This run uses the IHP SG13G2 PDK with a modified .lib file. The gates' delay, capacitance and power values were changed, so the results differ from those of the original IHP SG13G2. The other PDK files (.lef, .gds, wire RC) are unchanged.

==> src/rtl/hazard_pkg.sv <==
// Shared definitions for the pipeline hazard controller.
//  FWD_*      : EX operand bypass select encodings
//  md_state_e : state of the multi-cycle MULT/DIV busy tracker
package hazard_pkg;

  localparam logic [1:0] FWD_REG = 2'b00;  // operand from register file
  localparam logic [1:0] FWD_MEM = 2'b01;  // operand from MEM-stage ALU result
  localparam logic [1:0] FWD_WB  = 2'b10;  // operand from WB write data

  typedef enum logic {
    MD_IDLE,
    MD_BUSY
  } md_state_e;

endpackage

==> src/rtl/md_busy_tracker.sv <==
// Tracks the busy window of the multi-cycle MULT/DIV unit.
//  i_clk    : pipeline clock
//  i_rst_n  : async reset, active-low
//  i_start  : a MULT/DIV op is accepted into EX this cycle
//  o_busy   : HI/LO result not yet available
module md_busy_tracker
  import hazard_pkg::*;
#(
  parameter int unsigned MD_LAT = 4
) (
  input  logic i_clk,
  input  logic i_rst_n,
  input  logic i_start,
  output logic o_busy
);

  // Counter only needs to hold MD_LAT-1.
  localparam int unsigned CntW = (MD_LAT > 1) ? $clog2(MD_LAT) : 1;
  localparam logic [CntW-1:0] CntInit = CntW'(MD_LAT - 1);
  localparam logic [CntW-1:0] CntOne  = CntW'(1);
  localparam bit HasBusy = (MD_LAT > 1);

  md_state_e       r_state;
  logic [CntW-1:0] r_cnt;

  always_ff @(posedge i_clk or negedge i_rst_n) begin
    if (!i_rst_n) begin
      r_state <= MD_IDLE;
      r_cnt   <= '0;
    end else begin
      unique case (r_state)
        MD_IDLE: begin
          if (i_start && HasBusy) begin
            r_state <= MD_BUSY;
            r_cnt   <= CntInit;
          end
        end
        MD_BUSY: begin
          if (r_cnt == CntOne) begin
            r_state <= MD_IDLE;
            r_cnt   <= '0;
          end else begin
            r_cnt <= r_cnt - CntOne;
          end
        end
      endcase
    end
  end

  assign o_busy = (r_state == MD_BUSY);

endmodule

==> src/rtl/hazard_ctrl_unit.sv <==
// Stall/flush/forward controller for a 5-stage pipeline (IF, DEC, EX, MEM, WB).
//  Inputs : DEC/EX/MEM/WB register indices and control bits, EX redirect
//  o_pc_stall/o_ifdec_stall : hold PC and FE_DEC register
//  o_ifdec_flush/o_decex_flush : squash FE_DEC / DEC_EX contents
//  o_fwd_a_sel/o_fwd_b_sel : EX operand bypass selects (see hazard_pkg)
//  o_md_busy : MULT/DIV result pending
//  o_stall_cnt/o_flush_cnt : saturating stall / redirect cycle counters
module hazard_ctrl_unit
  import hazard_pkg::*;
#(
  parameter int unsigned REG_ADDR_W = 5,
  parameter int unsigned MD_LAT     = 4,
  parameter int unsigned CNT_W      = 32
) (
  input  logic                  i_clk,
  input  logic                  i_rst_n,
  input  logic [REG_ADDR_W-1:0] i_dec_rs,
  input  logic [REG_ADDR_W-1:0] i_dec_rt,
  input  logic                  i_dec_uses_rs,
  input  logic                  i_dec_uses_rt,
  input  logic                  i_dec_is_md,
  input  logic                  i_dec_reads_hilo,
  input  logic [REG_ADDR_W-1:0] i_ex_rs,
  input  logic [REG_ADDR_W-1:0] i_ex_rt,
  input  logic [REG_ADDR_W-1:0] i_ex_dst,
  input  logic                  i_ex_regwrite,
  input  logic                  i_ex_memread,
  input  logic                  i_ex_redirect,
  input  logic [REG_ADDR_W-1:0] i_mem_dst,
  input  logic                  i_mem_regwrite,
  input  logic [REG_ADDR_W-1:0] i_wb_dst,
  input  logic                  i_wb_regwrite,
  output logic                  o_pc_stall,
  output logic                  o_ifdec_stall,
  output logic                  o_ifdec_flush,
  output logic                  o_decex_flush,
  output logic [1:0]            o_fwd_a_sel,
  output logic [1:0]            o_fwd_b_sel,
  output logic                  o_md_busy,
  output logic [CNT_W-1:0]      o_stall_cnt,
  output logic [CNT_W-1:0]      o_flush_cnt
);

  logic             w_md_busy;
  logic             w_load_use;
  logic             w_md_hold;
  logic             w_stall;
  logic             w_md_start;
  logic [CNT_W-1:0] r_stall_cnt;
  logic [CNT_W-1:0] r_flush_cnt;

  md_busy_tracker #(
    .MD_LAT (MD_LAT)
  ) u_md_busy_tracker (
    .i_clk   (i_clk),
    .i_rst_n (i_rst_n),
    .i_start (w_md_start),
    .o_busy  (w_md_busy)
  );

  assign w_load_use = i_ex_memread && i_ex_regwrite && (i_ex_dst != '0) &&
                      ((i_dec_uses_rs && (i_dec_rs == i_ex_dst)) ||
                       (i_dec_uses_rt && (i_dec_rt == i_ex_dst)));
  assign w_md_hold  = w_md_busy && (i_dec_reads_hilo || i_dec_is_md);

  // Redirect squashes DEC, so any stall request from DEC is moot.
  assign w_stall    = !i_ex_redirect && (w_md_hold || w_load_use);
  assign w_md_start = i_dec_is_md && !i_ex_redirect && !w_stall;

  always_comb begin
    o_pc_stall    = w_stall;
    o_ifdec_stall = w_stall;
    o_ifdec_flush = i_ex_redirect;
    o_decex_flush = i_ex_redirect || w_stall;
  end

  // MEM result is younger than WB data, so it wins; r0 is hardwired zero.
  always_comb begin
    o_fwd_a_sel = FWD_REG;
    if (i_mem_regwrite && (i_mem_dst != '0) && (i_mem_dst == i_ex_rs)) begin
      o_fwd_a_sel = FWD_MEM;
    end else if (i_wb_regwrite && (i_wb_dst != '0) && (i_wb_dst == i_ex_rs)) begin
      o_fwd_a_sel = FWD_WB;
    end
  end

  always_comb begin
    o_fwd_b_sel = FWD_REG;
    if (i_mem_regwrite && (i_mem_dst != '0) && (i_mem_dst == i_ex_rt)) begin
      o_fwd_b_sel = FWD_MEM;
    end else if (i_wb_regwrite && (i_wb_dst != '0) && (i_wb_dst == i_ex_rt)) begin
      o_fwd_b_sel = FWD_WB;
    end
  end

  always_ff @(posedge i_clk or negedge i_rst_n) begin
    if (!i_rst_n) begin
      r_stall_cnt <= '0;
      r_flush_cnt <= '0;
    end else begin
      if (w_stall && (r_stall_cnt != '1)) begin
        r_stall_cnt <= r_stall_cnt + CNT_W'(1);
      end
      if (i_ex_redirect && (r_flush_cnt != '1)) begin
        r_flush_cnt <= r_flush_cnt + CNT_W'(1);
      end
    end
  end

  assign o_md_busy   = w_md_busy;
  assign o_stall_cnt = r_stall_cnt;
  assign o_flush_cnt = r_flush_cnt;

endmodule
==> config.mk <==
export PLATFORM = ihp-sg13g2
export DESIGN_NAME = hazard_ctrl_unit
export DESIGN_NICKNAME = d
export VERILOG_FILES = /design/src/rtl/hazard_pkg.sv /design/src/rtl/md_busy_tracker.sv /design/src/rtl/hazard_ctrl_unit.sv
export SDC_FILE = /design/constraint.sdc
export NUM_CORES = 1
export LEC_CHECK = 0
export ABC_AREA = 1
export BUFFER_PORTS_ARGS = -buffer_cell sg13g2_buf_4
export CAP_MARGIN = 20
export CORE_UTILIZATION = 55
export CTS_CLUSTER_DIAMETER = 80
export CTS_CLUSTER_SIZE = 7
export DETAILED_ROUTE_END_ITERATION = 10
export LIB_FILES = /design/modified/sg13g2_stdcell_typ_1p20V_25C.lib
export MAX_ROUTING_LAYER = Metal4
export PLACE_DENSITY = 0.93
export SLEW_MARGIN = 0
export SYNTH_ARGS = -nofsm -noshare
export SYNTH_HDL_FRONTEND = slang
export SYNTH_SLANG_ARGS = --single-unit
==> constraint.sdc <==
create_clock -name i_clk -period 2.6 [get_ports i_clk]
set_clock_uncertainty 0.1 [all_clocks]
set_input_delay 0.26 -clock i_clk [delete_from_list [all_inputs] [get_ports i_clk]]
set_output_delay 0.26 -clock i_clk [all_outputs]
set_load 0.02 [all_outputs]
==> ihp-sg13g2_excerpts/config.mk <==
# From ihp-sg13g2/config.mk (excerpt)
# A value set with ?= is a default, which the design's own settings replace.
export DONT_USE_CELLS += \
sg13g2_lgcp_1 \
sg13g2_sighold \
sg13g2_slgcp_1 \
sg13g2_dfrbp_2
export IO_PLACER_V ?= Metal2
export IO_PLACER_H ?= Metal3
export CORE_MARGIN ?= 17.5
export PLACE_DENSITY ?= 0.65
export MIN_ROUTING_LAYER    ?= Metal2
export MAX_ROUTING_LAYER    ?= Metal5
==> ihp-sg13g2_excerpts/tech.lef <==
# From ihp-sg13g2/lef/sg13g2_tech.lef (excerpt)
LAYER Metal2
  TYPE ROUTING ;
  DIRECTION VERTICAL ;
  PITCH 0.48 ;
  WIDTH 0.20 ;
END Metal2
LAYER Metal3
  TYPE ROUTING ;
  DIRECTION HORIZONTAL ;
  PITCH 0.42 ;
  WIDTH 0.20 ;
END Metal3
LAYER Metal4
  TYPE ROUTING ;
  DIRECTION VERTICAL ;
  PITCH 0.48 ;
  WIDTH 0.20 ;
END Metal4
LAYER Metal5
  TYPE ROUTING ;
  DIRECTION HORIZONTAL ;
  PITCH 0.42 ;
  WIDTH 0.20 ;
END Metal5
# From ihp-sg13g2/lef/sg13g2_stdcell.lef (excerpt)
SITE CoreSite
  CLASS CORE ;
  SIZE 0.48 BY 3.78 ;
END CoreSite
==> ihp-sg13g2_excerpts/setRC.tcl <==
# From ihp-sg13g2/setRC.tcl (excerpt)
# Resistance in kohm and capacitance in pF, per um of wire. Final timing uses extracted values instead.
set_layer_rc -layer Metal2 -resistance 2.53519E-03 -capacitance 1.69121E-04
set_layer_rc -layer Metal3 -resistance 1.54329E-03 -capacitance 1.82832E-04
set_layer_rc -layer Metal4 -resistance 6.31424E-04 -capacitance 1.66454E-04
set_layer_rc -layer Metal5 -resistance 6.84051E-04 -capacitance 8.57431E-05
set_wire_rc -signal -resistance 2.07259E-03 -capacitance 1.73072E-04
set_wire_rc -clock -resistance 2.48603E-03 -capacitance 1.44812E-04
==> ihp-sg13g2_excerpts/modified/cells.lib <==
/* Modified .lib (not the original IHP SG13G2 values) */
/* An excerpt, not the whole library; the values are the modified ones that the flow read. Cells:
   for some kinds of gate, the type with the most total area after synthesis of run 1. It also
   covers part of the worst setup path after layout of run 1. Some of that path's arcs have their
   delay table, with only the index points near the path's slews and loads. Of an arc's conditions,
   only those that set its delay on the path are kept. Further tables are examples, with their first
   few index points only. Everything else is left out. */
/* /design/modified/sg13g2_stdcell_typ_1p20V_25C.lib (modified) */
library (sg13g2_stdcell_typ_1p20V_25C) {
  delay_model : table_lookup;
  capacitive_load_unit (1,pf);
  leakage_power_unit : "1pW";
  time_unit : "1ns";
  voltage_unit : "1V";
  nom_voltage : 1.2;
  power_lut_template (POWER_7x7ds1) {
    variable_1 : input_transition_time;
    variable_2 : total_output_net_capacitance;
  }
  lu_table_template (TIMING_DELAY_7x7ds1) {
    variable_1 : input_net_transition;
    variable_2 : total_output_net_capacitance;
  }
  power_lut_template (passive_POWER_7x1ds1) {
    variable_1 : input_transition_time;
  }
  cell (sg13g2_a21oi_2) {
    area : 14.5152;
    cell_leakage_power : 302.209;
    pin (Y) {
      direction : "output";
      function : "!((A1*A2)+B1)";
      timing () {
        related_pin : "A1";
        timing_sense : negative_unate;
        timing_type : combinational;
        cell_rise (TIMING_DELAY_7x7ds1) {
          index_1 ("0.0186, 0.0966");
          index_2 ("0.001, 0.0468, 0.078");
          values ( \
            "0.0345783, 0.144601, 0.217892", \
            "0.0545113, 0.170823, 0.244486" \
          );
        }
      }
      internal_power () {
        related_pin : "B1";
        rise_power (POWER_7x7ds1) {
          index_1 ("0.0186, 0.0966");
          index_2 ("0.001, 0.0468");
          values ( \
            "0.00366779, 0.00451159", \
            "0.00365645, 0.00414661" \
          );
        }
      }
    }
    pin (A1) {
      direction : "input";
      capacitance : 0.00587117;
    }
    pin (A2) {
      direction : "input";
      capacitance : 0.00614108;
    }
    pin (B1) {
      direction : "input";
      capacitance : 0.00569651;
    }
  }
  cell (sg13g2_and2_1) {
    area : 9.072;
    cell_leakage_power : 280.724;
    pin (X) {
      direction : "output";
      function : "(A*B)";
    }
    pin (A) {
      direction : "input";
      capacitance : 0.00378841;
    }
    pin (B) {
      direction : "input";
      capacitance : 0.00377882;
    }
  }
  cell (sg13g2_and4_1) {
    area : 14.5152;
    pin (X) {
      direction : "output";
      function : "(A*B*C*D)";
      timing () {
        related_pin : "B";
        timing_sense : positive_unate;
        timing_type : combinational;
        cell_rise (TIMING_DELAY_7x7ds1) {
          index_1 ("0.0186, 0.0966, 0.174");
          index_2 ("0.001, 0.0234, 0.039");
          values ( \
            "0.082929, 0.137018, 0.166246", \
            "0.10208, 0.156354, 0.185889", \
            "0.117364, 0.172588, 0.202243" \
          );
        }
      }
    }
    pin (A) {
      direction : "input";
      capacitance : 0.00353096;
    }
    pin (B) {
      direction : "input";
      capacitance : 0.00371873;
    }
    pin (C) {
      direction : "input";
      capacitance : 0.00371187;
    }
    pin (D) {
      direction : "input";
      capacitance : 0.00372373;
    }
  }
  cell (sg13g2_buf_1) {
    area : 7.2576;
    pin (X) {
      direction : "output";
      function : "A";
      timing () {
        related_pin : "A";
        timing_sense : positive_unate;
        timing_type : combinational;
        cell_rise (TIMING_DELAY_7x7ds1) {
          index_1 ("0.0186, 0.0966");
          index_2 ("0.0234, 0.039, 0.0648");
          values ( \
            "0.0784142, 0.108046, 0.156957", \
            "0.101475, 0.131155, 0.179989" \
          );
        }
      }
    }
    pin (A) {
      direction : "input";
      capacitance : 0.00278397;
    }
  }
  cell (sg13g2_buf_16) {
    area : 45.36;
    cell_leakage_power : 2438.29;
    pin (X) {
      direction : "output";
      function : "A";
    }
    pin (A) {
      direction : "input";
      capacitance : 0.0209714;
    }
  }
  cell (sg13g2_dfrbpq_1) {
    area : 48.9888;
    cell_leakage_power : 760.669;
    pin (Q) {
      direction : "output";
      function : "IQ";
      timing () {
        related_pin : "CLK";
        timing_sense : non_unate;
        timing_type : rising_edge;
        cell_rise (TIMING_DELAY_7x7ds1) {
          index_1 ("0.0186, 0.0966");
          index_2 ("0.001, 0.0234, 0.039, 0.0648");
          values ( \
            "0.15006, 0.212694, 0.254277, 0.323272", \
            "0.186128, 0.249314, 0.291009, 0.35966" \
          );
        }
      }
    }
    pin (CLK) {
      direction : "input";
      capacitance : 0.00288047;
      internal_power () {
        rise_power (passive_POWER_7x1ds1) {
          index_1 ("0.0186, 0.0966");
          values ( \
            "0.0161283, 0.0155643" \
          );
        }
      }
    }
    pin (D) {
      direction : "input";
      capacitance : 0.0014764;
    }
    pin (RESET_B) {
      direction : "input";
      capacitance : 0.00529013;
    }
    ff (IQ,IQN) {
      clear : "RESET_B'";
      clocked_on : "CLK";
      next_state : "D";
    }
  }
  cell (sg13g2_inv_1) {
    area : 5.4432;
    cell_leakage_power : 128.527;
    pin (Y) {
      direction : "output";
      function : "!(A)";
    }
    pin (A) {
      direction : "input";
      capacitance : 0.00332624;
    }
  }
  cell (sg13g2_inv_8) {
    area : 18.144;
    pin (Y) {
      direction : "output";
      function : "!(A)";
      timing () {
        related_pin : "A";
        timing_sense : negative_unate;
        timing_type : combinational;
        cell_rise (TIMING_DELAY_7x7ds1) {
          index_1 ("0.0186, 0.0966, 0.174, 0.3294");
          index_2 ("0.001, 0.1872, 0.312");
          values ( \
            "0.00979902, 0.0507767, 0.076848", \
            "0.0180298, 0.076209, 0.103335", \
            "0.021962, 0.0963978, 0.126674", \
            "0.0264776, 0.127447, 0.165603" \
          );
        }
      }
    }
    pin (A) {
      direction : "input";
      capacitance : 0.0260428;
    }
  }
  cell (sg13g2_nand2_1) {
    area : 7.2576;
    cell_leakage_power : 88.5577;
    pin (Y) {
      direction : "output";
      function : "!(A*B)";
    }
    pin (A) {
      direction : "input";
      capacitance : 0.00337654;
    }
    pin (B) {
      direction : "input";
      capacitance : 0.0034844;
    }
  }
  cell (sg13g2_nand3_1) {
    area : 9.072;
    pin (Y) {
      direction : "output";
      function : "!(A*B*C)";
      timing () {
        related_pin : "A";
        timing_sense : negative_unate;
        timing_type : combinational;
        cell_fall (TIMING_DELAY_7x7ds1) {
          index_1 ("0.0186, 0.0966");
          index_2 ("0.001, 0.0234");
          values ( \
            "0.0452475, 0.18565", \
            "0.0715032, 0.223593" \
          );
        }
      }
    }
    pin (A) {
      direction : "input";
      capacitance : 0.00336933;
    }
    pin (B) {
      direction : "input";
      capacitance : 0.0035211;
    }
    pin (C) {
      direction : "input";
      capacitance : 0.00348563;
    }
  }
  cell (sg13g2_nor2_1) {
    area : 7.2576;
    pin (Y) {
      direction : "output";
      function : "!(A+B)";
      timing () {
        related_pin : "B";
        timing_sense : negative_unate;
        timing_type : combinational;
        cell_fall (TIMING_DELAY_7x7ds1) {
          index_1 ("0.0966, 0.174, 0.3294");
          index_2 ("0.001, 0.0234, 0.039");
          values ( \
            "0.0410367, 0.113792, 0.149331", \
            "0.0518164, 0.146449, 0.188279", \
            "0.0654257, 0.195281, 0.249191" \
          );
        }
      }
    }
    pin (A) {
      direction : "input";
      capacitance : 0.00416573;
    }
    pin (B) {
      direction : "input";
      capacitance : 0.00399911;
    }
  }
  cell (sg13g2_nor2_2) {
    area : 10.8864;
    cell_leakage_power : 235.523;
    pin (Y) {
      direction : "output";
      function : "!(A+B)";
    }
    pin (A) {
      direction : "input";
      capacitance : 0.00795055;
    }
    pin (B) {
      direction : "input";
      capacitance : 0.00767792;
    }
  }
  cell (sg13g2_o21ai_1) {
    area : 9.072;
    cell_leakage_power : 167.165;
    pin (Y) {
      direction : "output";
      function : "!((A1+A2)*B1)";
      timing () {
        related_pin : "A1";
        timing_sense : negative_unate;
        timing_type : combinational;
        cell_rise (TIMING_DELAY_7x7ds1) {
          index_1 ("0.0186, 0.0966, 0.174");
          index_2 ("0.001, 0.0234, 0.039");
          values ( \
            "0.0621626, 0.207973, 0.307815", \
            "0.0886739, 0.23811, 0.338215", \
            "0.105912, 0.263901, 0.364373" \
          );
        }
      }
    }
    pin (A1) {
      direction : "input";
      capacitance : 0.00380985;
    }
    pin (A2) {
      direction : "input";
      capacitance : 0.00377488;
    }
    pin (B1) {
      direction : "input";
      capacitance : 0.00362688;
    }
  }
  cell (sg13g2_or2_1) {
    area : 9.072;
    cell_leakage_power : 250.471;
    pin (X) {
      direction : "output";
      function : "(A+B)";
      timing () {
        related_pin : "A";
        timing_sense : positive_unate;
        timing_type : combinational;
        cell_rise (TIMING_DELAY_7x7ds1) {
          index_1 ("0.0186, 0.0966");
          index_2 ("0.001, 0.0234");
          values ( \
            "0.060876, 0.132128", \
            "0.101013, 0.17283" \
          );
        }
      }
    }
    pin (A) {
      direction : "input";
      capacitance : 0.00288844;
    }
    pin (B) {
      direction : "input";
      capacitance : 0.00268763;
    }
  }
  cell (sg13g2_xnor2_1) {
    area : 14.5152;
    cell_leakage_power : 212.296;
    pin (Y) {
      direction : "output";
      function : "!(A^B)";
      internal_power () {
        related_pin : "B";
        rise_power (POWER_7x7ds1) {
          index_1 ("0.0186, 0.0966");
          index_2 ("0.001, 0.0234");
          values ( \
            "0.00906831, 0.00903062", \
            "0.00868392, 0.00886364" \
          );
        }
      }
    }
    pin (A) {
      direction : "input";
      capacitance : 0.00579044;
    }
    pin (B) {
      direction : "input";
      capacitance : 0.00524096;
    }
  }
  cell (sg13g2_xor2_1) {
    area : 14.5152;
    pin (X) {
      direction : "output";
      function : "(A^B)";
      timing () {
        related_pin : "B";
        timing_sense : positive_unate;
        timing_type : combinational;
        when : "!A";
        cell_fall (TIMING_DELAY_7x7ds1) {
          index_1 ("0.0186, 0.0966");
          index_2 ("0.001, 0.0234");
          values ( \
            "0.0518173, 0.0908006", \
            "0.0717939, 0.111702" \
          );
        }
      }
    }
    pin (A) {
      direction : "input";
      capacitance : 0.00591763;
    }
    pin (B) {
      direction : "input";
      capacitance : 0.00528968;
    }
  }
}
The following results are with the modified .lib, not the original.
* Use of the excerpt's cells after synthesis of run 1 *
instances and area
  cell type         count  area of all instances (sq um)
  dfrbpq_1          67     3,282.2
  xnor2_1           36     522.5
  xor2_1            36     522.5
  a21oi_2           30     435.5
  nor2_2            30     326.6
  and2_1            35     317.5
  inv_1             47     255.8
  nand2_1           35     254.0
  nor2_1            29     210.5
  buf_16            3      136.1
  and4_1            6      87.1
  nand3_1           9      81.6
  or2_1             8      72.6
  buf_1             9      65.3
  inv_8             1      18.1
  o21ai_1           2      18.1
  other types (17)  102    1,157.5
  total             485    7,763.8

* Worst setup path after layout of run 1, arc by arc *
With extracted wires. A load is pins plus wire; the timer also models wire resistance, so a delay can differ from the table's value at that load.

launch
  kind = register -> register
  clock arrival at the launching flip-flop = 0.2322 ns

arc by arc
  cell type  arc       edge in and out  wire delay to the input (ns)  input transition (ns)  load (pF)  arc delay (ns)  arrival at the output (ns)
  dfrbpq_1   CLK -> Q  rise -> rise     0.0000                        0.0207                 0.0294     0.2297          0.4619
  and3_2     A -> X    rise -> rise     0.0002                        0.1199                 0.0232     0.1288          0.5909
  and4_1     B -> X    rise -> rise     0.0003                        0.0470                 0.0189     0.1330          0.7242
  and4_2     B -> X    rise -> rise     0.0002                        0.0654                 0.0221     0.1430          0.8674
  and4_2     B -> X    rise -> rise     0.0003                        0.0511                 0.0234     0.1411          1.0087
  and4_1     B -> X    rise -> rise     0.0004                        0.0528                 0.0144     0.1237          1.1328
  and4_2     B -> X    rise -> rise     0.0001                        0.0534                 0.0166     0.1322          1.2652
  and4_2     B -> X    rise -> rise     0.0002                        0.0434                 0.0199     0.1343          1.3996
  and4_2     B -> X    rise -> rise     0.0002                        0.0480                 0.0180     0.1328          1.5326
  and3_2     A -> X    rise -> rise     0.0001                        0.0450                 0.0133     0.0959          1.6286
  and3_1     A -> X    rise -> rise     0.0001                        0.0343                 0.0082     0.0783          1.7070
  nand3_1    A -> Y    rise -> fall     0.0000                        0.0333                 0.0038     0.0679          1.7750
  buf_1      A -> X    fall -> fall     0.0000                        0.0678                 0.0723     0.1617          1.9367
  inv_8      A -> Y    fall -> rise     0.0005                        0.1543                 0.0660     0.0450          1.9823
  buf_1      A -> X    rise -> rise     0.0009                        0.0374                 0.0551     0.1436          2.1268
  nor2_1     B -> Y    rise -> fall     0.0006                        0.1555                 0.0071     0.0735          2.2010
  xor2_1     B -> X    fall -> fall     0.0000                        0.0498                 0.0029     0.0632          2.2642

at the end point
  arrival = 2.2642 ns
  data required time = 2.6187 ns
  slack = 0.3546 ns

The following results are with the modified .lib, not the original.
==> metrics.csv, run 1 <==
stage;metric;value;unit
routing;dr_total_vias;3736;
clock_network;cts_buffer_depth;2;
routing;drt_wl_total;16000;µm
grt;grt_busiest_layer;Metal2;
final_layout;ff_latch_area;3282;µm²
timing;slew_headroom;85.65;%
routing;drt_first_pass_iters;6;
setup_path;start_kind;register;
grt;grtUsageTotal;13.14;%
logic_synthesis;synth_cell_types;33;
logic_synthesis;synthCells;485;
final_layout;multiInputGateArea;3894;µm²
setup_path;rr_worst_depth;16;
logic_synthesis;yosysTopAreaCell;dfrbpq_1;
timing;setup_viol;0;
grt;grt_antenna_before_repair;0;
worst_hold_path;hp-class;input port to async pin;
final_layout;fillCellCount;615;
placed_design;hpwl;13040;µm
power_and_ir_drop;seq_power_share;55.7;%
setup_path;cp.required;2.62;ns
power_and_ir_drop;sw_frac_of_total;23.49;%
clock_network;clkTransAtPathRegs;0.02;ns
clock_network;cts_tree;built;
setup_path;crit_type;register to register;
routing;drc;0;
grt;grt_pass1_wl;25790;µm
floorplanning;n_tap_cell;0;
power_and_ir_drop;netSwitchingPower;1196;µW
floorplanning;core_area;13840;µm²
routing;drtIter0Drc;180;
clock_network;cts.sinks;67;
logic_synthesis;seq_area_frac_synth;42.28;%
setup_path;crit_start;o_flush_cnt[0];
routing;routedWlPerCell;24.76;µm
floorplanning;fp-row-count;31;
floorplanning;num_io_pins;119;
timing;slew_violations;0;
floorplanning;die-area;23660;µm²
logic_synthesis;syn_nets;531;
power_and_ir_drop;clkPwrFrac;19.7;%
power_and_ir_drop;p_leak;0.4338;µW
floorplanning;die_x;153.8;µm
flow_run;drv_cap;0;
placed_design;gp_congestion;0.6510;
final_layout;syn_to_final_growth;27.58;%
timing;fmax;445.3;MHz
timing;drv_fanout;1;
power_and_ir_drop;combPwrFrac;24.6;%
clock_network;postCtsSetupRepairBufs;0;
power_and_ir_drop;ir_drop;0.006944;V
routing;ant_nets;0;
timing;fin_ws;0.3546;ns
logic_synthesis;syn_area_per_cell;16.01;µm²
grt;grt_util_metal3;13.14;%
final_layout;nNetsFinal;681;
logic_synthesis;yosysWarningCount;1;
clock_network;insertion_delay;0.23;ns
setup_path;timing.rr.start;o_flush_cnt[0];
routing;viasPerCell;5.783;
grt;metal4_usage;0.3488;%
grt;grt_max_degree;17;
floorplanning;die_y;153.8;µm
floorplanning;initial_core_util;56.11;%
timing;hold_violations;0;
setup_path;cp_max_fo;8;
grt;grt_overflow_total;0;
timing;hold_slack;0.09417;ns
power_and_ir_drop;p_int;3894;µW
setup_path;worstPathArrival;2.26;ns
final_layout;num_antenna_cells;0;
outcome;violations;max-fanout violations;
timing;rsz0062_at_grt;false;
final_layout;final_cell_mix;buf_4, dfrbpq_1, inv_1;
clock_network;numCtsBuffers;17;
logic_synthesis;synthFlopType;dfrbpq_1;
setup_path;end_kind;register;
final_layout;final_common_cell;buf_4;
clock_network;htreeDepth;4;
logic_synthesis;synthTopCellsByArea;dfrbpq_1, xnor2_1, xor2_1;
timing;setup-tns-final;0;ns
clock_network;cts_resized;0;
grt;use_metal2;25.93;%
placed_design;pre_cts_ws;0.3736;ns
timing;min_period;2.245;ns
logic_synthesis;synth_area;7764;µm²
logic_synthesis;yosys.area.top_type_share;42.28;%
timing;fin_crit_sh;86.36;%
clock_network;root_buffer;buf_4;
grt;grt_pass1_vias;3789;
placed_design;io_buffers;118;
outcome;status;finished, violations left;
setup_path;r2r_slack;0.35;ns
timing;tightest_slew;0.3598;ns
final_layout;drive_above_1_share;37.31;%
setup_path;worst_r2r_endpoint;o_flush_cnt[12];
logic_synthesis;synth-seq-cells;67;
power_and_ir_drop;power_density;513.9;nW/µm²
clock_network;cts-hold-fix-buffers;0;
==> through the flow <==
step	utilization, %	total power [µW]	area [µm²]	cells
floorplan	-	3486	7764	485
global placement	67.90	4043	9395	616
detailed placement	67.90	4100	9395	616
CTS	71.58	5118	9905	646
global route	71.58	5293	9905	646
finish	71.58	5090	9905	646
==> registers in the layout, indices dropped and copies added (netlist names) <==
signal                    cells
o_stall_cnt                  32
u_md_busy_tracker.r_cnt       2
u_md_busy_tracker.o_busy      1
o_flush_cnt                  32
==> layer usage <==
| metal | vias to the layer above | routed length (µm) | share of wire, % |
|---|---|---|---|
| Metal4 | 0 | 597 | 3.7 |
| Metal1 | 1930 | - | - |
| Metal2 | 1676 | 9120 | 57 |
| Metal5 | - | 0 | 0 |
| Metal3 | 130 | 6277 | 39 |
==> cells by family (layout without fill, tap and decap cells) <==
logic type	count (synthesis)	after routing	share of synthesized area, %
AOI/OAI and AO/OA	69	69	10.38
DFF	67	67	42.28
and+or+nand+nor	210	210	26.31
xor gates and xnor gates	72	72	13.46
buffers and inverters	67	228	7.572
==> cells in the mapped netlist, drive strengths merged, types with 5 or more instances <==
| cell | n |
|---|---|
| nand2 | 49 |
| or2 | 8 |
| and2 | 35 |
| and3 | 12 |
| nand3 | 9 |
| and4 | 17 |
| dfrbpq | 67 |
| nor3 | 7 |
| nor2 | 59 |
| buf | 18 |
| inv | 49 |
| xor2 | 36 |
| nand2b | 5 |
| xnor2 | 36 |
| a21oi | 63 |
==> power by group through the flow <==
stage / Combinational, µW / Sequential (µW) / Clock, µW
global route: 1360 / 2870 / 1060
detailed placement: 1260 / 2840 / 0
floorplan: 574 / 2910 / 0
global placement: 1220 / 2820 / 0
CTS: 1260 / 2830 / 1020
finish: 1250 / 2840 / 1000
==> how the worst max path moves through the flow <==
stage	end	slack [ns]	cells after the start
floorplan	o_stall_cnt[20]	0.67	15
global placement	o_flush_cnt[12]	0.44	16
detailed placement	o_flush_cnt[12]	0.37	16
CTS	o_flush_cnt[12]	0.36	16
global route	o_flush_cnt[12]	0.20	16
finish	o_flush_cnt[12]	0.35	16
==> final cells by class <==
type	count	share of cell area (%)
Multi-Input combinational cell	351	39.31
Sequential cell	67	33.14
Timing Repair Buffer	149	19.56
Clock buffer	30	5.147
Inverter	49	2.839
==> worst max-delay path, cell delays in order (launching register included) <==
cell and delay [ns]:
dfrbpq_1 0.23, and3_2 0.13, and4_1 0.13, and4_2 0.14, and4_2 0.14, and4_1 0.12
and4_2 0.13, and4_2 0.13, and4_2 0.13, and3_2 0.10, and3_1 0.08, nand3_1 0.07
buf_1 0.16, inv_8 0.05, buf_1 0.14, nor2_1 0.07, xor2_1 0.06
Note: power is estimated with default switching activity, not from simulation.
==> run 2: changes to the inputs <==
--- a/config.mk
+++ b/config.mk
@@ -5,16 +5,16 @@
 export SDC_FILE = /design/constraint.sdc
 export NUM_CORES = 1
 export LEC_CHECK = 0
-export ABC_AREA = 1
-export BUFFER_PORTS_ARGS = -buffer_cell sg13g2_buf_4
 export CAP_MARGIN = 20
+export CORE_MARGIN = 20
 export CORE_UTILIZATION = 55
 export CTS_CLUSTER_DIAMETER = 80
 export CTS_CLUSTER_SIZE = 7
 export DETAILED_ROUTE_END_ITERATION = 10
+export DONT_BUFFER_PORTS = 1
 export LIB_FILES = /design/modified/sg13g2_stdcell_typ_1p20V_25C.lib
 export MAX_ROUTING_LAYER = Metal4
-export PLACE_DENSITY = 0.93
+export PLACE_DENSITY = 0.84
 export SLEW_MARGIN = 0
 export SYNTH_ARGS = -nofsm -noshare
 export SYNTH_HDL_FRONTEND = slang
The following results are with the modified .lib, not the original.
==> run 2 against run 1 <==
The run still ends with max-fanout violations unresolved. Maximum frequency grew 18%. Synthesized cell count shrank 25%. Cell count shrank 40%. Worst setup slack gained 0.35 ns. Largest power group unchanged.
==> metrics.csv, run 2 <==
stage;metric;value;unit
setup_path;cpMostUsedCell;nand4_1;
grt;grt_overflow_total;0;
clock_network;root_buffer;buf_4;
grt;use_metal2;21.17;%
final_layout;num_antenna_cells;0;
logic_synthesis;synth_comb_area_leader;simple AND/OR/NAND/NOR gates;
power_and_ir_drop;p_leak;0.3821;µW
logic_synthesis;synthCells;363;
setup_path;worstPathArrival;1.90;ns
routing;drc;0;
setup_path;start_kind;register;
outcome;status;finished, violations left;
final_layout;fin_util;60.87;%
grt;grtUsageTotal;11.60;%
logic_synthesis;synth-seq-cells;67;
timing;slew_headroom;79.75;%
timing;slew_violations;0;
setup_path;path_cells;nand4_1, nor2_1, nand4_1, or4_1, nor4_1, xor2_1;
routing;drt_first_pass_iters;4;
logic_synthesis;syn_area_per_cell;17.97;µm²
outcome;violations;max-fanout violations;
floorplanning;initial_core_util;56.83;%
logic_synthesis;synth_simple_gate_area_share;23.55;%
logic_synthesis;muxShareOfSynthArea;2.531;%
setup_path;cp_num_buf_inv;0;
clock_network;cts-hold-fix-buffers;0;
clock_network;numCtsBuffers;17;
placed_design;gp_congestion;0.8395;
logic_synthesis;yosysTopAreaCell;dfrbpq_1;
setup_path;crit_type;register to register;
floorplanning;die-area;22180;µm²
grt;grt_pass1_wl;19940;µm
logic_synthesis;syn_nets;409;
setup_path;critPathTopFamily;simple AND/OR/NAND/NOR gates;
setup_path;end_kind;register;
routing;dr_total_vias;2606;
logic_synthesis;synthTopCellsByArea;dfrbpq_1, xor2_1, xnor2_1;
timing;hold_violations;0;
placed_design;io_buffers;0;
logic_synthesis;synth_area;6525;µm²
setup_path;cp_max_fo;7;
logic_synthesis;seq_area_frac_synth;50.31;%
floorplanning;core_area;11480;µm²
clock_network;htreeDepth;4;
flow_run;drv_cap;0;
logic_synthesis;synth-compound-area-share;3.335;%
logic_synthesis;yosys.area.top_type_share;50.31;%
clock_network;insertion_delay;0.23;ns
logic_synthesis;synth_cell_types;31;
timing;setup-tns-final;0;ns
timing;setup_viol;0;
placed_design;dpl-instance-area;6479;µm²
final_layout;postLayoutCellArea;6989;µm²
timing;fmax;526.8;MHz
floorplanning;die_x;148.9;µm
clock_network;cts.sinks;67;
timing;hold_slack;0.02496;ns
routing;ant_nets;0;
timing;rsz0062_at_grt;false;
floorplanning;n_tap_cell;0;
final_layout;syn_to_final_growth;7.119;%
clock_network;postCtsSetupRepairBufs;0;
grt;grt_busiest_layer;Metal2;
clock_network;cts_buffer_depth;2;
final_layout;final_cell_mix;dfrbpq_1, xor2_1, xnor2_1;
floorplanning;fp-row-count;28;
routing;drtIter0Drc;125;
clock_network;cts_tree;built;
logic_synthesis;yosysWarningCount;1;
placed_design;dp.cells;357;
setup_path;max_stage_delay;0.38;ns
routing;routedWlPerCell;33.78;µm
timing;drv_fanout;1;
power_and_ir_drop;ir_drop;0.003230;V
clock_network;cts_resized;0;
timing;fin_crit_sh;73.01;%
timing;min_period;1.898;ns
final_layout;multiInputGateArea;3066;µm²
final_layout;nNetsFinal;422;
grt;grt_max_degree;68;
setup_path;cpMaxStageDelayCell;or4_1;
logic_synthesis;synth-xor-area-share;17.58;%
floorplanning;num_io_pins;119;
placed_design;hpwl;10180;µm
final_layout;final_common_cell;dfrbpq_1;
final_layout;final_cell_count_no_fill;387;
power_and_ir_drop;power_density;531.8;nW/µm²
logic_synthesis;synthFlopType;dfrbpq_1;
clock_network;clkTransAtPathRegs;0.02;ns
timing;tightest_slew;0.5078;ns
grt;metal4_usage;0.08451;%
floorplanning;die_y;148.9;µm
logic_synthesis;yosys-top-cells-count;dfrbpq_1, xor2_1, xnor2_1;
routing;drt_wl_total;13070;µm
grt;grt_util_metal3;13.06;%
grt;grt_antenna_before_repair;0;
final_layout;ff_latch_area;3282;µm²
routing;viasPerCell;6.734;
logic_synthesis;yosysMostFrequentCell;dfrbpq_1;
final_layout;drive_above_1_share;9.819;%
final_layout;fillCellCount;568;
setup_path;cp.required;2.61;ns
worst_hold_path;hp-class;input port to async pin;
grt;grt_pass1_vias;2742;
-- run 2: cell types whose count changed in the layout (fill, tap and decap cells not counted), moves of 11 or more --
cell | before | now
inv_1 | 47 | 20
nor2_1 | 29 | 18
buf_4 | 119 | 1
buf_1 | 31 | 3
a21oi_1 | 33 | 8
nand4_1 | 4 | 21
a21oi_2 | 30 | 0
nor2_2 | 30 | 2
nor4_1 | 2 | 13
and2_1 | 35 | 11
nand2_2 | 14 | 0
-- run 2: metrics by stage --
step | total power (µW) | setup slack (ns)
finish | 3717 | 0.7017
global route | 3826 | 0.5556
CTS | 3738 | 0.7018
detailed placement | 2728 | 0.7727
global placement | 2711 | 0.8102
floorplan | 2655 | 1.107
-- run 2: power by group --
part | internal [µW] | switching, µW | total [µW]
logic | 118 | 132 | 250
registers | 2290 | 178 | 2470
clock network | 678 | 324 | 1000
-- run 2: area by class of cell --
class	count	share of cell area, %
flip-flops and latches	67	46.96
multi-input cells	267	43.87
clock buffers	30	7.295
inverters	20	1.558
repair buffers	3	0.3115
-- run 2: per-layer routing --
metal,share of wire [%],wire [µm]
Metal4,1.8,231
Metal3,45,5899
Metal5,0,0
Metal2,53,6941
-- run 2: cell families after synthesis --
kind of cell / Yosys count
and+or+nand+nor: 157
xor gates and xnor gates: 79
DFF: 67
muxes: 9
AOI/OAI and AO/OA: 22
buffers and inverters: 29
-- run 2: path summary, 6_finish.rpt --
path,startpoint,end,slack [ns],depth (start not counted)
worst min-delay path,i_rst_n,o_stall_cnt[5],0.02,0
max in group asynchronous,i_rst_n,o_flush_cnt[6],2.33,0
worst max register to register,o_stall_cnt[5],o_stall_cnt[23],0.70,6
worst max-delay path,o_stall_cnt[5],o_stall_cnt[23],0.70,6
worst min register to register,o_stall_cnt[7],o_stall_cnt[7],0.21,1
min in group i_clk,i_ex_redirect,o_flush_cnt[12],0.05,2
==> run 3: changes to the inputs <==
--- a/config.mk
+++ b/config.mk
@@ -5,6 +5,7 @@
 export SDC_FILE = /design/constraint.sdc
 export NUM_CORES = 1
 export LEC_CHECK = 0
+export ABC_AREA = 1
 export CAP_MARGIN = 20
 export CORE_MARGIN = 20
 export CORE_UTILIZATION = 55
==> constraint.sdc (replaced) <==
create_clock -name i_clk -period 1.8 [get_ports i_clk]
set_clock_uncertainty 0.1 [all_clocks]
set_input_delay 0.18 -clock i_clk [delete_from_list [all_inputs] [get_ports i_clk]]
set_output_delay 0.18 -clock i_clk [all_outputs]
set_load 0.02 [all_outputs]
The following results are with the modified .lib, not the original.
==> run 3 against run 2 <==
The flow finishes with violations (max-fanout violations, negative setup slack). Worst setup slack worse by 0.72 ns. Cell count up 62%. Sequential share of layout area is 12 points lower. Global-route usage grew 0.47 points. Core utilization up 9.1 points. Register-to-register slack lost 0.72 ns. Critical path type unchanged. Largest cell class is now multi-input combinational cells.
==> metrics.csv, run 3 (synthesis gave the netlist of run 1 again) <==
stage;metric;value;unit
outcome;status;finished, violations left;
outcome;violations;max-fanout violations, negative setup slack;
routing;drt_first_pass_iters;4;
final_layout;ff_latch_area;3293;µm²
floorplanning;die-area;25220;µm²
grt;grt_pass1_vias;3410;
final_layout;drive_above_1_share;27.39;%
timing;setup_viol;29;
final_layout;nNetsFinal;663;
setup_path;worstPathArrival;1.84;ns
grt;grt_antenna_before_repair;0;
routing;routedWlPerCell;28.04;µm
final_layout;final_common_cell;buf_1;
timing;drv_fanout;1;
setup_path;cp_max_fo;5;
floorplanning;core_area;13440;µm²
timing;slew_headroom;91.29;%
timing;tightest_slew;0.2184;ns
timing;min_period;1.821;ns
final_layout;multiInputGateArea;3990;µm²
clock_network;cts.sinks;67;
clock_network;numCtsBuffers;17;
final_layout;fillCellCount;597;
worst_hold_path;hp-class;input port to register;
grt;grt_pass1_wl;24850;µm
placed_design;io_buffers;0;
floorplanning;die_y;158.8;µm
placed_design;hpwl;12240;µm
timing;hold_violations;0;
power_and_ir_drop;ir_drop;0.009611;V
timing;hold_slack;0.02852;ns
floorplanning;die_x;158.8;µm
timing;fmax;549.0;MHz
clock_network;htreeDepth;4;
floorplanning;n_tap_cell;0;
routing;drt_wl_total;17610;µm
clock_network;insertion_delay;0.23;ns
grt;grtUsageTotal;12.06;%
routing;drtIter0Drc;236;
setup_path;crit_type;register to register;
floorplanning;fp-row-count;30;
timing;rsz0062_at_grt;true;
placed_design;gp_congestion;0.6751;
timing;fin_ws;-0.02146;ns
setup_path;end_kind;register;
clock_network;cts_tree;built;
floorplanning;num_io_pins;119;
final_layout;num_antenna_cells;0;
final_layout;syn_to_final_growth;21.22;%
clock_network;cts_buffer_depth;2;
final_layout;postLayoutCellArea;9411;µm²
grt;grt_max_degree;46;
power_and_ir_drop;power_density;753.9;nW/µm²
clock_network;clkTransAtPathRegs;0.02;ns
final_layout;final_cell_mix;buf_1, dfrbpq_1, inv_1;
routing;viasPerCell;5.981;
timing;slew_violations;0;
grt;grt_overflow_total;0;
routing;dr_total_vias;3756;
setup_path;cp.required;1.82;ns
setup_path;start_kind;register;
power_and_ir_drop;p_leak;0.4195;µW
routing;ant_nets;0;
floorplanning;initial_core_util;57.75;%
routing;drc;0;
timing;fin_crit_sh;101.2;%
clock_network;root_buffer;buf_4;
placed_design;pre_cts_ws;-0.06498;ns
placed_design;dpl-instance-area;8192;µm²
flow_run;drv_cap;0;
## run 3: cell count changes in the layout (fill, tap and decap cells not counted), moves of 15 or more
cell and change:
buf_1 +98, nor2_2 +37, nand4_1 -17, inv_1 +27, and2_1 +24, a21oi_2 +41, nand2_2 +15
## run 3: routing by layer
metal / global-route usage [%] / vias up / wire length (µm)
Metal5: - / - / 0
Metal4: 0.01786 / 0 / 450
Metal3: 12.10 / 105 / 6730
Metal2: 24.06 / 1758 / 10430
Metal1: - / 1893 / -
## run 3: area by class of cell
cell class | instances | area share (%)
Sequential cell | 67 | 34.99
Multi-Input combinational cell | 351 | 42.39
Timing Repair Buffer | 131 | 14.23
Clock buffer | 30 | 5.398
Inverter | 49 | 2.988
## run 3: repair_timing
item                       4_1_cts  5_1_grt
gates resized for setup         11       28
hold endpoints to repair        58        1
setup buffers                    9       27
setup endpoints to repair       32       62
hold buffers                     7        1
pin swaps                        4       10
## run 3: report_power, final
part           internal (µW)  total (µW)  switching (µW)
clock                    974        1470             491
combinational            654        1580             924
sequential              3720        4050             332
## run 3: per-stage QoR
step | std cells | total power [µW] | utilization (%) | setup TNS (ns)
2_1_floorplan | 485 | 5051 | - | -3.213
3_3_place_gp | 544 | 5382 | 60.93 | -0.5364
3_5_place_dp | 544 | 5450 | 60.93 | -0.9845
4_1_cts | 589 | 6960 | 66.41 | -0.2234
5_1_grt | 628 | 7352 | 70.00 | -4.040
6_report | 628 | 7095 | 70.00 | -0.2013
## run 3: final timing paths
kind / slack, ns / to / from / cells after the start
worst max-delay path: -0.02 / o_flush_cnt[27] / o_flush_cnt[2] / 15
worst min-delay path: 0.03 / o_flush_cnt[30] / i_ex_redirect / 3
worst max register to register: -0.02 / o_flush_cnt[27] / o_flush_cnt[2] / 15
worst min register to register: 0.21 / u_md_busy_tracker.r_cnt[0] / u_md_busy_tracker.r_cnt[0] / 1
max in group asynchronous: 0.82 / o_flush_cnt[5] / i_rst_n / 4
min in group asynchronous: 0.34 / o_stall_cnt[31] / i_rst_n / 2
## run 3: worst max-delay path: stages, from the launching register on
cell and delay, ns:
dfrbpq_2 0.17, and3_2 0.10, and4_1 0.10, and4_2 0.11, and4_2 0.11, and4_1 0.11
and4_2 0.12, and4_2 0.12, and4_2 0.12, buf_2 0.05, and4_1 0.11, and3_2 0.10
a21oi_2 0.08, buf_2 0.09, and2_1 0.06, nor2_2 0.05
